<file path="src/rtl/hazard_ctrl_pkg.sv">
// Shared types and constants for the hazard controller and its interface.
package hazard_ctrl_pkg;

   localparam int REG_ADDR_W = 5;
   localparam logic [REG_ADDR_W-1:0] REG_X0 = '0;
   localparam int LU_CNT_W = 4;

   typedef enum logic {
      RUN      = 1'b0,
      LU_STALL = 1'b1
   } hz_state_t;

   // Source operand hits the load destination only when the instruction actually reads it.
   function automatic logic src_hits_rd(input logic                  use_src,
                                        input logic [REG_ADDR_W-1:0] src,
                                        input logic [REG_ADDR_W-1:0] rd);
      return use_src && (src == rd);
   endfunction

endpackage

</file>
<file path="src/rtl/hazard_ctrl_if.sv">
// Hazard-controller signal bundle. Perf counter ports exist only with HAZARD_PERF_EN.
interface hazard_ctrl_if
`ifdef HAZARD_PERF_EN
   #(parameter int CNT_W = 16)
`endif
   ;
   import hazard_ctrl_pkg::*;

   logic [REG_ADDR_W-1:0] ifid_rs1_i;
   logic [REG_ADDR_W-1:0] ifid_rs2_i;
   logic                  id_use_rs1_i;
   logic                  id_use_rs2_i;
   logic                  id_branch_taken_i;
   logic                  idex_memread_i;
   logic [REG_ADDR_W-1:0] idex_rd_i;
   logic                  dmem_req_i;
   logic                  dmem_ack_i;
   logic                  pc_write_o;
   logic                  ifid_stall_o;
   logic                  ifid_flush_o;
   logic                  idex_bubble_o;
   logic                  pipe_freeze_o;
   logic                  state_o;
`ifdef HAZARD_PERF_EN
   logic [CNT_W-1:0]      stall_cnt_o;
   logic [CNT_W-1:0]      flush_cnt_o;
`endif

   modport master (
      output ifid_rs1_i, ifid_rs2_i, id_use_rs1_i, id_use_rs2_i, id_branch_taken_i,
      output idex_memread_i, idex_rd_i, dmem_req_i, dmem_ack_i,
      input  pc_write_o, ifid_stall_o, ifid_flush_o, idex_bubble_o, pipe_freeze_o, state_o
`ifdef HAZARD_PERF_EN
      , input stall_cnt_o, flush_cnt_o
`endif
   );

   modport slave (
      input  ifid_rs1_i, ifid_rs2_i, id_use_rs1_i, id_use_rs2_i, id_branch_taken_i,
      input  idex_memread_i, idex_rd_i, dmem_req_i, dmem_ack_i,
      output pc_write_o, ifid_stall_o, ifid_flush_o, idex_bubble_o, pipe_freeze_o, state_o
`ifdef HAZARD_PERF_EN
      , output stall_cnt_o, flush_cnt_o
`endif
   );

endinterface

</file>
<file path="src/rtl/hazard_perf_cnt.sv">
// Saturating event counter used for stall/flush statistics (HAZARD_PERF_EN builds).
module hazard_perf_cnt #(
   parameter int CNT_W = 16
) (
   input  logic             clk_i,
   input  logic             rst_n_i,
   input  logic             inc_i,
   output logic [CNT_W-1:0] cnt_o
);

   always_ff @(posedge clk_i or negedge rst_n_i) begin
      if (!rst_n_i) begin
         cnt_o <= '0;
      end else if (inc_i && (cnt_o != {CNT_W{1'b1}})) begin
         cnt_o <= cnt_o + CNT_W'(1);
      end
   end

endmodule

</file>
<file path="src/rtl/hazard_ctrl.sv">
// Stall/flush/freeze generator for the 5-stage pipeline; Mealy outputs from state, count and inputs.
// Optional stall/flush perf counters are built when HAZARD_PERF_EN is defined.
module hazard_ctrl
   import hazard_ctrl_pkg::*;
#(
   parameter int LOAD_STALL_CYC = 1,
   parameter int CNT_W          = 16
) (
   input logic         clk_i,
   input logic         rst_n_i,
   hazard_ctrl_if.slave hif
);

   localparam logic [LU_CNT_W-1:0] LU_RELOAD = LU_CNT_W'(LOAD_STALL_CYC - 1);

   if ((LOAD_STALL_CYC < 1) || (LOAD_STALL_CYC > 15) || (CNT_W < 1)) begin : g_param_check
      $error("hazard_ctrl: LOAD_STALL_CYC must be 1..15 and CNT_W at least 1");
   end

   hz_state_t             state_reg, state_next;
   logic [LU_CNT_W-1:0]   lu_cnt_reg, lu_cnt_next;
   logic                  freeze, hazard;
   logic                  pc_write, stall, flush, bubble;
   logic [REG_ADDR_W-1:0] src_addr [2];
   logic [1:0]            src_use;
   logic [1:0]            src_hit;

   assign src_addr[0] = hif.ifid_rs1_i;
   assign src_addr[1] = hif.ifid_rs2_i;
   assign src_use     = {hif.id_use_rs2_i, hif.id_use_rs1_i};

   for (genvar gi = 0; gi < 2; gi++) begin : g_src
      assign src_hit[gi] = src_hits_rd(src_use[gi], src_addr[gi], hif.idex_rd_i);
   end

   assign freeze = hif.dmem_req_i & ~hif.dmem_ack_i;
   assign hazard = hif.idex_memread_i & (hif.idex_rd_i != REG_X0) & (|src_hit);

   always_comb begin
      state_next  = state_reg;
      lu_cnt_next = lu_cnt_reg;
      pc_write    = 1'b0;
      stall       = 1'b0;
      flush       = 1'b0;
      bubble      = 1'b0;
      if (freeze) begin
         stall = 1'b1;
      end else if (state_reg == LU_STALL) begin
         // Branch outcome is ignored here: its operands come from the load still in flight.
         stall  = 1'b1;
         bubble = 1'b1;
         if (lu_cnt_reg == LU_CNT_W'(1)) begin
            state_next  = RUN;
            lu_cnt_next = '0;
         end else begin
            lu_cnt_next = lu_cnt_reg - LU_CNT_W'(1);
         end
      end else if (hazard) begin
         stall  = 1'b1;
         bubble = 1'b1;
         if (LOAD_STALL_CYC > 1) begin
            state_next  = LU_STALL;
            lu_cnt_next = LU_RELOAD;
         end
      end else begin
         pc_write = 1'b1;
         flush    = hif.id_branch_taken_i;
      end
   end

   always_ff @(posedge clk_i or negedge rst_n_i) begin
      if (!rst_n_i) begin
         state_reg  <= RUN;
         lu_cnt_reg <= '0;
      end else begin
         state_reg  <= state_next;
         lu_cnt_reg <= lu_cnt_next;
      end
   end

   // Gating with reset keeps every control low while reset is held, with no edge needed.
   assign hif.pc_write_o    = rst_n_i & pc_write;
   assign hif.ifid_stall_o  = rst_n_i & stall;
   assign hif.ifid_flush_o  = rst_n_i & flush;
   assign hif.idex_bubble_o = rst_n_i & bubble;
   assign hif.pipe_freeze_o = rst_n_i & freeze;
   assign hif.state_o       = rst_n_i & (state_reg == LU_STALL);

`ifdef HAZARD_PERF_EN
   logic [1:0]       perf_inc;
   logic [CNT_W-1:0] perf_cnt [2];

   assign perf_inc = {rst_n_i & flush, rst_n_i & stall};

   for (genvar gi = 0; gi < 2; gi++) begin : g_perf
      hazard_perf_cnt #(.CNT_W(CNT_W)) u_cnt (
         .clk_i   (clk_i),
         .rst_n_i (rst_n_i),
         .inc_i   (perf_inc[gi]),
         .cnt_o   (perf_cnt[gi])
      );
   end

   assign hif.stall_cnt_o = perf_cnt[0];
   assign hif.flush_cnt_o = perf_cnt[1];
`endif

endmodule

</file>
<file path="src/flat_wrapper.sv">
// flat-port wrapper written by rule: the top's interface ports become plain ports
module hazard_ctrl_flat import hazard_ctrl_pkg::*;
#(
   parameter int LOAD_STALL_CYC = 1,
   parameter int CNT_W          = 16
)
  (clk_i, rst_n_i, hif_ifid_rs1_i, hif_ifid_rs2_i, hif_id_use_rs1_i, hif_id_use_rs2_i, hif_id_branch_taken_i, hif_idex_memread_i, hif_idex_rd_i, hif_dmem_req_i, hif_dmem_ack_i, hif_pc_write_o, hif_ifid_stall_o, hif_ifid_flush_o, hif_idex_bubble_o, hif_pipe_freeze_o, hif_state_o);
  hazard_ctrl_if hif_i ();
  input logic clk_i;
  input logic rst_n_i;
  input wire logic [$bits(hif_i.ifid_rs1_i)-1:0] hif_ifid_rs1_i;
  input wire logic [$bits(hif_i.ifid_rs2_i)-1:0] hif_ifid_rs2_i;
  input wire logic [$bits(hif_i.id_use_rs1_i)-1:0] hif_id_use_rs1_i;
  input wire logic [$bits(hif_i.id_use_rs2_i)-1:0] hif_id_use_rs2_i;
  input wire logic [$bits(hif_i.id_branch_taken_i)-1:0] hif_id_branch_taken_i;
  input wire logic [$bits(hif_i.idex_memread_i)-1:0] hif_idex_memread_i;
  input wire logic [$bits(hif_i.idex_rd_i)-1:0] hif_idex_rd_i;
  input wire logic [$bits(hif_i.dmem_req_i)-1:0] hif_dmem_req_i;
  input wire logic [$bits(hif_i.dmem_ack_i)-1:0] hif_dmem_ack_i;
  output wire logic [$bits(hif_i.pc_write_o)-1:0] hif_pc_write_o;
  output wire logic [$bits(hif_i.ifid_stall_o)-1:0] hif_ifid_stall_o;
  output wire logic [$bits(hif_i.ifid_flush_o)-1:0] hif_ifid_flush_o;
  output wire logic [$bits(hif_i.idex_bubble_o)-1:0] hif_idex_bubble_o;
  output wire logic [$bits(hif_i.pipe_freeze_o)-1:0] hif_pipe_freeze_o;
  output wire logic [$bits(hif_i.state_o)-1:0] hif_state_o;
  assign hif_i.ifid_rs1_i = hif_ifid_rs1_i;
  assign hif_i.ifid_rs2_i = hif_ifid_rs2_i;
  assign hif_i.id_use_rs1_i = hif_id_use_rs1_i;
  assign hif_i.id_use_rs2_i = hif_id_use_rs2_i;
  assign hif_i.id_branch_taken_i = hif_id_branch_taken_i;
  assign hif_i.idex_memread_i = hif_idex_memread_i;
  assign hif_i.idex_rd_i = hif_idex_rd_i;
  assign hif_i.dmem_req_i = hif_dmem_req_i;
  assign hif_i.dmem_ack_i = hif_dmem_ack_i;
  assign hif_pc_write_o = hif_i.pc_write_o;
  assign hif_ifid_stall_o = hif_i.ifid_stall_o;
  assign hif_ifid_flush_o = hif_i.ifid_flush_o;
  assign hif_idex_bubble_o = hif_i.idex_bubble_o;
  assign hif_pipe_freeze_o = hif_i.pipe_freeze_o;
  assign hif_state_o = hif_i.state_o;
  hazard_ctrl #(.LOAD_STALL_CYC(LOAD_STALL_CYC), .CNT_W(CNT_W)) u_core (.clk_i(clk_i), .rst_n_i(rst_n_i), .hif(hif_i));
endmodule
</file>
<file path="config.mk">
export PLATFORM = ihp-sg13g2
export DESIGN_NAME = hazard_ctrl_flat
export DESIGN_NICKNAME = d
export VERILOG_FILES = /design/src/rtl/hazard_ctrl_pkg.sv /design/src/rtl/hazard_ctrl_if.sv /design/src/rtl/hazard_perf_cnt.sv /design/src/rtl/hazard_ctrl.sv /design/src/flat_wrapper.sv
export SDC_FILE = /design/constraint.sdc
export NUM_CORES = 1
export LEC_CHECK = 0
export BUFFER_PORTS_ARGS = -buffer_cell sg13g2_buf_4
export CORE_AREA = 20 20 83 86
export CTS_BUF_LIST = sg13g2_buf_2 sg13g2_buf_4 sg13g2_buf_8
export CTS_CLUSTER_DIAMETER = 30
export CTS_CLUSTER_SIZE = 5
export DETAILED_ROUTE_END_ITERATION = 8
export DIE_AREA = 0 0 103 106
export PLACE_DENSITY = 0.43
export REMOVE_ABC_BUFFERS = 1
export SLEW_MARGIN = 20
export SYNTH_ARGS = -nofsm -noshare
export SYNTH_HDL_FRONTEND = slang
export SYNTH_SLANG_ARGS = --single-unit
export TNS_END_PERCENT = 50
</file>
<file path="constraint.sdc">
create_clock -name clk_i -period 1.2 [get_ports clk_i]
set_input_delay 0.06 -clock clk_i [delete_from_list [all_inputs] [get_ports clk_i]]
set_output_delay 0.06 -clock clk_i [all_outputs]
set_load 0.05 [all_outputs]
</file>
; After elaboration in Yosys (flattened, before gate mapping)
; Index checks and enable logic that the tools add are counted.
[totals]
register_bits = 5
input_bits = 23
output_inout_bits = 6
word_cells = 35
[classes]
bitwise = 11
n_reduce_logical = 5
n_eq_ne = 3
n_mux = 13
add_sub_neg = 1
[ops]
columns = op, count
row1 = 2-to-1 mux 1 bit, 12
row2 = equality test 5 bit, 2
row3 = bitwise AND 1 bit, 9
row4 = nonzero test 5 bit, 1
row5 = equality test 4 x 1 -> 1 bit (second input constant), 1
row6 = 2-to-1 mux 4 bit, 1
row7 = subtractor 4 x 1 -> 4 bit (second input constant), 1
row8 = logical AND 1 bit, 2
row9 = inverter 1 bit, 2
row10 = AND reduction 2 bit, 1
row11 = OR reduction 2 bit, 1

; Depth between registers and ports, before layout
; Gate-level depths: netlist of the first run.
[logic_depth]
ltp_word = 8
depth_mapped = 5
mapped_depth_nobuf = 5

; Least setup slack after synthesis of the first run
; OpenSTA, ideal clock, no wires.
[synth_path]
path_type = input-to-output
startpoint = input port hif_idex_rd_i[1]
endpoint = output port hif_ifid_flush_o
path_slack_ns = 0.164
path_buffers = 0
path_stages = 4
required_time_ns = 1.140
arrival_ns = 0.976
path_cell_list = or4_1 > o21ai_1 > o21ai_1 > nor3_1
[synth_via]
elab_chain_len = 8
elab_cells_between_ends = 12
[synth_lines]
columns = item, line
row1 = start: declaration, flat_wrapper.sv:17  ; input wire logic [$bits(hif_i.idex_rd_i)-1:0] hif_idex_rd_i;
row2 = equality test 5 bit, hazard_ctrl_pkg.sv:17  ; return use_src && (src == rd);
row3 = logical AND 1 bit, hazard_ctrl_pkg.sv:17
row4 = OR reduction 2 bit, hazard_ctrl.sv:37  ; assign hazard = hif.idex_memread_i & (hif.idex_rd_i != REG_X0) & (|src_hit);
row5 = bitwise AND 1 bit *, hazard_ctrl.sv:37
row6 = 2-to-1 mux 1 bit *, hazard_ctrl.sv:58  ; end else if (hazard) begin
row7 = 2-to-1 mux 1 bit *, hazard_ctrl.sv:48  ; end else if (state_reg == LU_STALL) begin
row8 = 2-to-1 mux 1 bit *, hazard_ctrl.sv:46  ; if (freeze) begin
row9 = bitwise AND 1 bit *, hazard_ctrl.sv:84  ; assign hif.ifid_flush_o = rst_n_i & flush;
row10 = end: declaration, flat_wrapper.sv:22  ; output wire logic [$bits(hif_i.ifid_flush_o)-1:0] hif_ifid_flush_o;
; Mark *: on every way between the ends. The rest lies on a longest branch, timed or not.

; Worst setup path in the final report of the first run
[layout_path]
startpoint = input port hif_idex_rd_i[4]
endpoint = output port hif_idex_bubble_o
[layout_via]
elab_chain_len = 8
elab_cells_between_ends = 12
[layout_lines]
columns = item, line
row1 = equality test 5 bit, hazard_ctrl_pkg.sv:17
row2 = logical AND 1 bit, hazard_ctrl_pkg.sv:17
row3 = OR reduction 2 bit, hazard_ctrl.sv:37
row4 = bitwise AND 1 bit *, hazard_ctrl.sv:37
row5 = 2-to-1 mux 1 bit *, hazard_ctrl.sv:58
row6 = 2-to-1 mux 1 bit *, hazard_ctrl.sv:48
row7 = 2-to-1 mux 1 bit *, hazard_ctrl.sv:46
row8 = bitwise AND 1 bit *, hazard_ctrl.sv:85  ; assign hif.idex_bubble_o = rst_n_i & bubble;
row9 = end: declaration, flat_wrapper.sv:23  ; output wire logic [$bits(hif_i.idex_bubble_o)-1:0] hif_idex_bubble_o;
; Marks and branches as above.

==> impl_results.md, run 1 <==
- Layout cell share with drive strength beyond 1: 41.3%
- CP required: 1.14 ns
- Switching Share: about 29%
- Setup TNS: 0 ns
- Crit path max fanout: 3
- Register area share after synthesis: 34.6%
- # diodes: 0
- Syn_area_per_cell: between 15 and 20 um2
- R2R setup slack: 0.39 ns
- Clk Latency, worst-skew pair: 0.14 ns
- Commonest non-fill, non-tap cell in the layout: buf_4
- Leak: between 150 and 200 nW
- Post-CTS Hold Buffers: 0
- Placement Cell Area: between 1000 and 1500 um2
- Max-fanout violation count: 0
- Skew final: between 0.0006 and 0.0007 ns
- Final setup viols: 0
- Max_slew headroom: 93.3%
- MaxCap Viol Count: 0
- Unrepaired setup endpoints after global routing: no
- Final ANT Viol Nets: 0
- DP Wirelength: between 1.5 and 2 mm
- Die Span Y: about 110 um
- H-tree depth: 1
- Synthesized cell area: roughly 700 um2
- DRT iter0 DRCs: 14
- Max-slew violation count: 0
- # Taps: 0
- Die width: 103 um
- Vias in the first global route: between 400 and 500
- RD Place Congestion: 0.577
- Post-CTS setup buffer count: 0
- Final Cycle Share: 83.8%
- CP max stage cell: nor4_2
- Commonest non-fill, non-tap cells in the layout: 28 x buf_4, 9 x xor2_1, 5 x and2_1, 5 x o21ai_1, 5 x dfrbpq_1
- Core area: 3770 um2
- Row Count: 16
- CP Capture Type: output port
- DR vias: approximately 400
- CP Cell Sequence: buf_4 > xor2_1 > nor4_2 > a22oi_1 > o21ai_1 > nor2b_1 > buf_4
- Syn. warnings: 1
- Post_cts resized: 0
- Synth Instances: 47
- Routed WL: 2.02 mm
- Most used cell, CP: buf_4
- Status: finished, final reports clean
- CTS tree: built
- Seq pwr share: 52.1%
- Post-Layout Inst Area: 1150 um2
- Inserted Clock Buffers: 3
- Crit start category: input port
- Crit Path Class: in -> out
- Worst-path clk slew: 0.04 ns
- CTS sink cnt: 5
- Final Hold Viols: 0
- Initial antenna violation count: 0
- Flops & latches, synth: 5
- PortBufs: 28
- Comb power frac: 34.7%
- Largest net degree at the start of global routing: 6
- Grt total ovfl: 0
- R2r endpoint: u_core.lu_cnt_reg[3]$_DFFE_PN0P_
- Post-layout net count: approximately 100
- Min-Delay Path Class: in -> async
- Wire length per cell: 25.2 um
- Clock power frac: 13.2%
- Initial Util: 18.7%
- Min Tclk post-route: 1.01 ns
- Distinct cells, synth: 17
- Crit path DAT: 0.95 ns
- First-pass GRT wire length: 3.17 mm
- Worst R2R Path Depth: 3
- Crit-path max cell delay: 0.17 ns
- Layout area overhead: 63.1%
- P_sw: 205 uW
- Internal power: 510 uW
- # IOs: 29
- Pwr/cell area: 620 nW/um2
- Maximum vdd drop: 625 uV
- Total Routing Usage GR: between 2 and 3%
- DRC violations left: 0
- FF-to-FF Start: u_core.state_reg$_DFFE_PN0N_
- Worst Tran Pin Value: 0.168 ns
- Vias/cell: 4.96
- Longest Clk Path Bufs: 2
- DRT Pass-1 Iters: 2
- Root Driver: buf_2
- Largest register FFs: 4
- Max Fclk: 0.994 GHz
- Die Area: 10900 um2
==> logic make-up (layout without fill, tap and decap cells) <==
logic type                Yosys count  after routing  synth area share, %
and+or+nand+nor                    20             20                 29.2
buffers and inverters               3             36                 2.31
AOI/OAI and AO/OA                   7              7                 9.23
xor gates and xnor gates           12             12                 24.6
DFF                                 5              5                 34.6
==> metrics by stage <==
step | hold WS (ns) | worst slack [ns] | utilization [%] | instances | power, mW
floorplan | 0.157 | 0.164 | - | 47 | 0.519
global route | 0.0981 | 0.140 | 30.6 | 80 | 0.759
global placement | 0.252 | 0.194 | 29.7 | 76 | 0.628
finish | 0.105 | 0.194 | 30.6 | 80 | 0.716
CTS | 0.103 | 0.190 | 30.6 | 80 | 0.723
detailed placement | 0.255 | 0.189 | 29.7 | 76 | 0.628
==> cells in the mapped netlist <==
library cell,instances,area [um2]
xnor2_1,3,43.5
nor2b_1,2,18.1
inv_1,3,16.3
nand2b_1,2,18.1
nor2_1,2,14.5
and2_1,5,45.4
nand2_1,2,14.5
a21oi_1,1,9.07
o21ai_1,5,45.4
nor3_1,2,18.1
or4_1,1,14.5
nand3_1,1,9.07
dfrbpq_1,5,245
nor4_1,1,10.9
xor2_1,9,131
nor4_2,2,43.5
a22oi_1,1,10.8
==> per-layer routing <==
metal   GRT usage, %  wire, um
Metal2          6.80      1000
Metal3          4.77      1020
Metal4             0         0
Metal5             0         0
==> power groups by stage <==
stage               combinational, mW  clock, mW  sequential (mW)
floorplan                       0.153          0            0.366
global placement                0.251          0            0.377
detailed placement              0.251          0            0.377
CTS                             0.252     0.0969            0.375
global route                    0.270      0.105            0.383
finish                          0.248     0.0944            0.373
==> area by class of cell <==
class                           count  area (um2)
Clock inverter                      1        5.44
Sequential cell                     5         245
Timing Repair Buffer               29         414
Inverter                            3        16.3
Fill cell                         262        2620
Multi-Input combinational cell     39         446
Clock buffer                        3        27.2
==> worst max-delay path, delay by kind of cell <==
kind	cells	cell delay [ns]
xor+xnor	1	0.11
simple gates	2	0.31
compound gates	2	0.27
buf+inv	2	0.21
==> worst max-delay path by stage <==
stage / startpoint / to / depth (start not counted) / slack [ns]
global placement: hif_idex_rd_i[4] / hif_idex_bubble_o / 7 / 0.19
detailed placement: hif_idex_rd_i[4] / hif_idex_bubble_o / 7 / 0.19
floorplan: hif_idex_rd_i[1] / hif_ifid_flush_o / 4 / 0.16
CTS: hif_idex_rd_i[4] / hif_idex_bubble_o / 7 / 0.19
global route: hif_idex_rd_i[4] / hif_idex_bubble_o / 7 / 0.14
finish: hif_idex_rd_i[4] / hif_idex_bubble_o / 7 / 0.19
No activity file was read; power rests on OpenSTA's default activity.
==> inputs of run 2 (changes only) <==
--- a/config.mk
+++ b/config.mk
@@ -5,6 +5,7 @@
 export SDC_FILE = /design/constraint.sdc
 export NUM_CORES = 1
 export LEC_CHECK = 0
+export ABC_AREA = 1
 export BUFFER_PORTS_ARGS = -buffer_cell sg13g2_buf_4
 export CORE_AREA = 20 20 83 86
 export CTS_BUF_LIST = sg13g2_buf_2 sg13g2_buf_4 sg13g2_buf_8
@@ -12,7 +13,7 @@
 export CTS_CLUSTER_SIZE = 5
 export DETAILED_ROUTE_END_ITERATION = 8
 export DIE_AREA = 0 0 103 106
-export PLACE_DENSITY = 0.43
+export PLACE_DENSITY = 0.46
 export REMOVE_ABC_BUFFERS = 1
 export SLEW_MARGIN = 20
 export SYNTH_ARGS = -nofsm -noshare
==> constraint.sdc (replaced) <==
create_clock -name clk_i -period 1 [get_ports clk_i]
set_input_delay 0.05 -clock clk_i [delete_from_list [all_inputs] [get_ports clk_i]]
set_output_delay 0.05 -clock clk_i [all_outputs]
set_load 0.05 [all_outputs]
==> run 2 against run 1 <==
Sequential cell count unchanged. Critical path depth grew 5. Setup slack worse by 0.030 ns. Via count rose by 21%. Clock power increased by 19%. Final area grew 9.6%. Combinational power grew 28%. Clock skew grew 0.0020 ns. Sequential share of layout area is 1.9 points lower. Routed wire length down 2.0%. Largest power group unchanged. Highest routed layer is now Metal4.
==> impl_results.md, run 2 <==
- Crit Path Class: in -> out
- Wire length per cell: 18.8 um
- Synthesized cell area: 826 um2
- Leading post-synthesis cells by cell area: dfrbpq_1 30%, nand2_1 15%, xor2_1 8.8%
- DRC violations left: 0
- Core area: 3770 um2
- Area share of the largest cell type after synthesis: 29.7%
- Commonest non-fill, non-tap cells in the layout: 28 x buf_4, 17 x nand2_1, 14 x inv_1
- Root Driver: buf_2
- Final setup margin: 0.164 ns
- Grt total ovfl: 0
- R2R setup slack: around 0.20 ns
- CP max stage cell: buf_4
- Skew final: about 0.0026 ns
- Distinct cells, synth: 17
- Min Tclk post-route: 0.836 ns
- Die Span Y: 106 um
- Final setup viols: 0
- Power Total: 874 uW
- DP Wirelength: 1.75 mm
- Max-slew violation count: 0
- Post-CTS setup buffer count: 0
- Clk Latency, worst-skew pair: between 0.1 and 0.15 ns
- PortBufs: 28
- Crit path max fanout: 4
- Placement Cell Area: 1230 um2
- Syn. warnings: 1
- RD Place Congestion: 0.521
- Setup TNS: 0 ns
- Util after Layout: 33.5%
- Routed WL: 1.98 mm
- CP Cell Sequence: buf_4 > inv_1 > nand2_1 > nand2_1 > nor2_1 > nand3_1 > nand2_1 > nand2_2 > nand2_2 > nand2_1 > nand2_1 > buf_4
- Status: finished, final reports clean
- WL Metal4: 10 um
- DRT Pass-1 Iters: 4
- Die width: 103 um
- Longest Clk Path Bufs: 2
- H-tree depth: 1
- Largest register FFs: 4
- Final Cycle Share: 83.6%
- Layout cell share with drive strength beyond 1: 36.2%
- Most common library cells after synthesis: 17 x nand2_1, 13 x inv_1, 9 x nor2_1
- Final Hold Viols: 0
- Post-CTS Hold Buffers: 0
- Post_cts resized: 0
- Final ANT Viol Nets: 0
- Count leader, synth: nand2_1
- # diodes: 0
- # IOs: 29
- CTS sink cnt: 5
- Hold_ws: 0.115 ns
- Initial antenna violation count: 0
- Register area share after synthesis: 29.7%
- Top delay family on crit path: simple AND/OR/NAND/NOR gates
- Total Routing Usage GR: 2.80%
- Max Fclk: between 1 and 1.5 GHz
- Pwr/cell area: a little under 700 nW/um2
- Flops & latches, synth: 5
- Row Count: 16
- Post-layout net count: 129
- First-pass GRT wire length: 3.26 mm
- Commonest non-fill, non-tap cell in the layout: buf_4
- Inserted Clock Buffers: 3
- Max-fanout violation count: 0
- Crit-path max cell delay: 0.12 ns
- CTS tree: built
- Worst Tran Pin Value: 0.148 ns
- Vias in the first global route: 524
- Leak: 163 nW
- MaxCap Viol Count: 0
- Crit path DAT: 0.79 ns
- Placed insts: 101
- Worst-path clk slew: 0.04 ns
- Most used cell, CP: nand2_1
- Post-Layout Inst Area: 1260 um2
- CP Capture Type: output port
- DRT Metal2 WL: around 1.1 mm
- Synth Instances: 73
- Min-Delay Path Class: in -> async
- Initial Util: around 22%
- DRT iter0 DRCs: 9
- Crit path buf inv count: 3
- Synth Flop Type: dfrbpq_1
- Die Area: 10900 um2
- Max_slew headroom: 94.1%
- Largest net degree at the start of global routing: 9
- # Taps: 0
- Leading area contributor after synthesis: dfrbpq_1
- Crit start category: input port
- Fin cells: 105
- Syn_area_per_cell: between 10 and 15 um2
- Metal3 routed WL: around 870 um
- Vias/cell: roughly 4.6
- Dpl ws: 0.162 ns
- Layout area overhead: 53.2%
- Maximum vdd drop: 3890 uV
- Unrepaired setup endpoints after global routing: no
- CP required: 0.95 ns
- DR vias: 480
run 2: area by class of cell:
class	count	area, um2
inverter	14	78.0
fill	264	2510
timing repair buffer	28	406
multi-input combinational	54	503
clock inverter	1	5.44
sequential	5	245
clock buffer	3	27.2
run 2: power breakdown:
group          internal [mW]  switching [mW]
clock                 0.0618          0.0499
sequential             0.404          0.0400
combinational          0.153           0.165
total                  0.618           0.255
run 2: routing by layer:
| metal | global-route usage [%] | up-vias | share of wire [%] |
|---|---|---|---|
| Metal1 | - | 283 | - |
| Metal2 | 7.49 | 195 | 55 |
| Metal3 | 4.21 | 2 | 44 |
| Metal4 | 0 | 0 | 0.51 |
| Metal5 | 0 | - | 0 |
run 2: final timing paths:
path	cells after the start	to	from
hold / removal	1	u_core.state_reg$_DFFE_PN0N_	rst_n_i
setup reg to reg	6	u_core.lu_cnt_reg[3]$_DFFE_PN0P_	u_core.state_reg$_DFFE_PN0N_
min in group clk_i	4	u_core.state_reg$_DFFE_PN0N_	hif_dmem_ack_i
max in group asynchronous	1	u_core.lu_cnt_reg[3]$_DFFE_PN0P_	rst_n_i
hold reg to reg	1	u_core.lu_cnt_reg[3]$_DFFE_PN0P_	u_core.lu_cnt_reg[3]$_DFFE_PN0P_
setup / recovery	12	hif_ifid_stall_o	hif_idex_rd_i[2]
run 2: cell families (layout without fill, tap and decap cells):
family / after synthesis / count (layout) / synth area share (%)
XOR/XNOR: 8 / 8 / 14.1
AND/OR/NAND/NOR: 43 / 43 / 43.5
AO/OA/AOI/OAI: 3 / 3 / 3.30
flip-flops: 5 / 5 / 29.7
buffers and inverters: 14 / 46 / 9.45
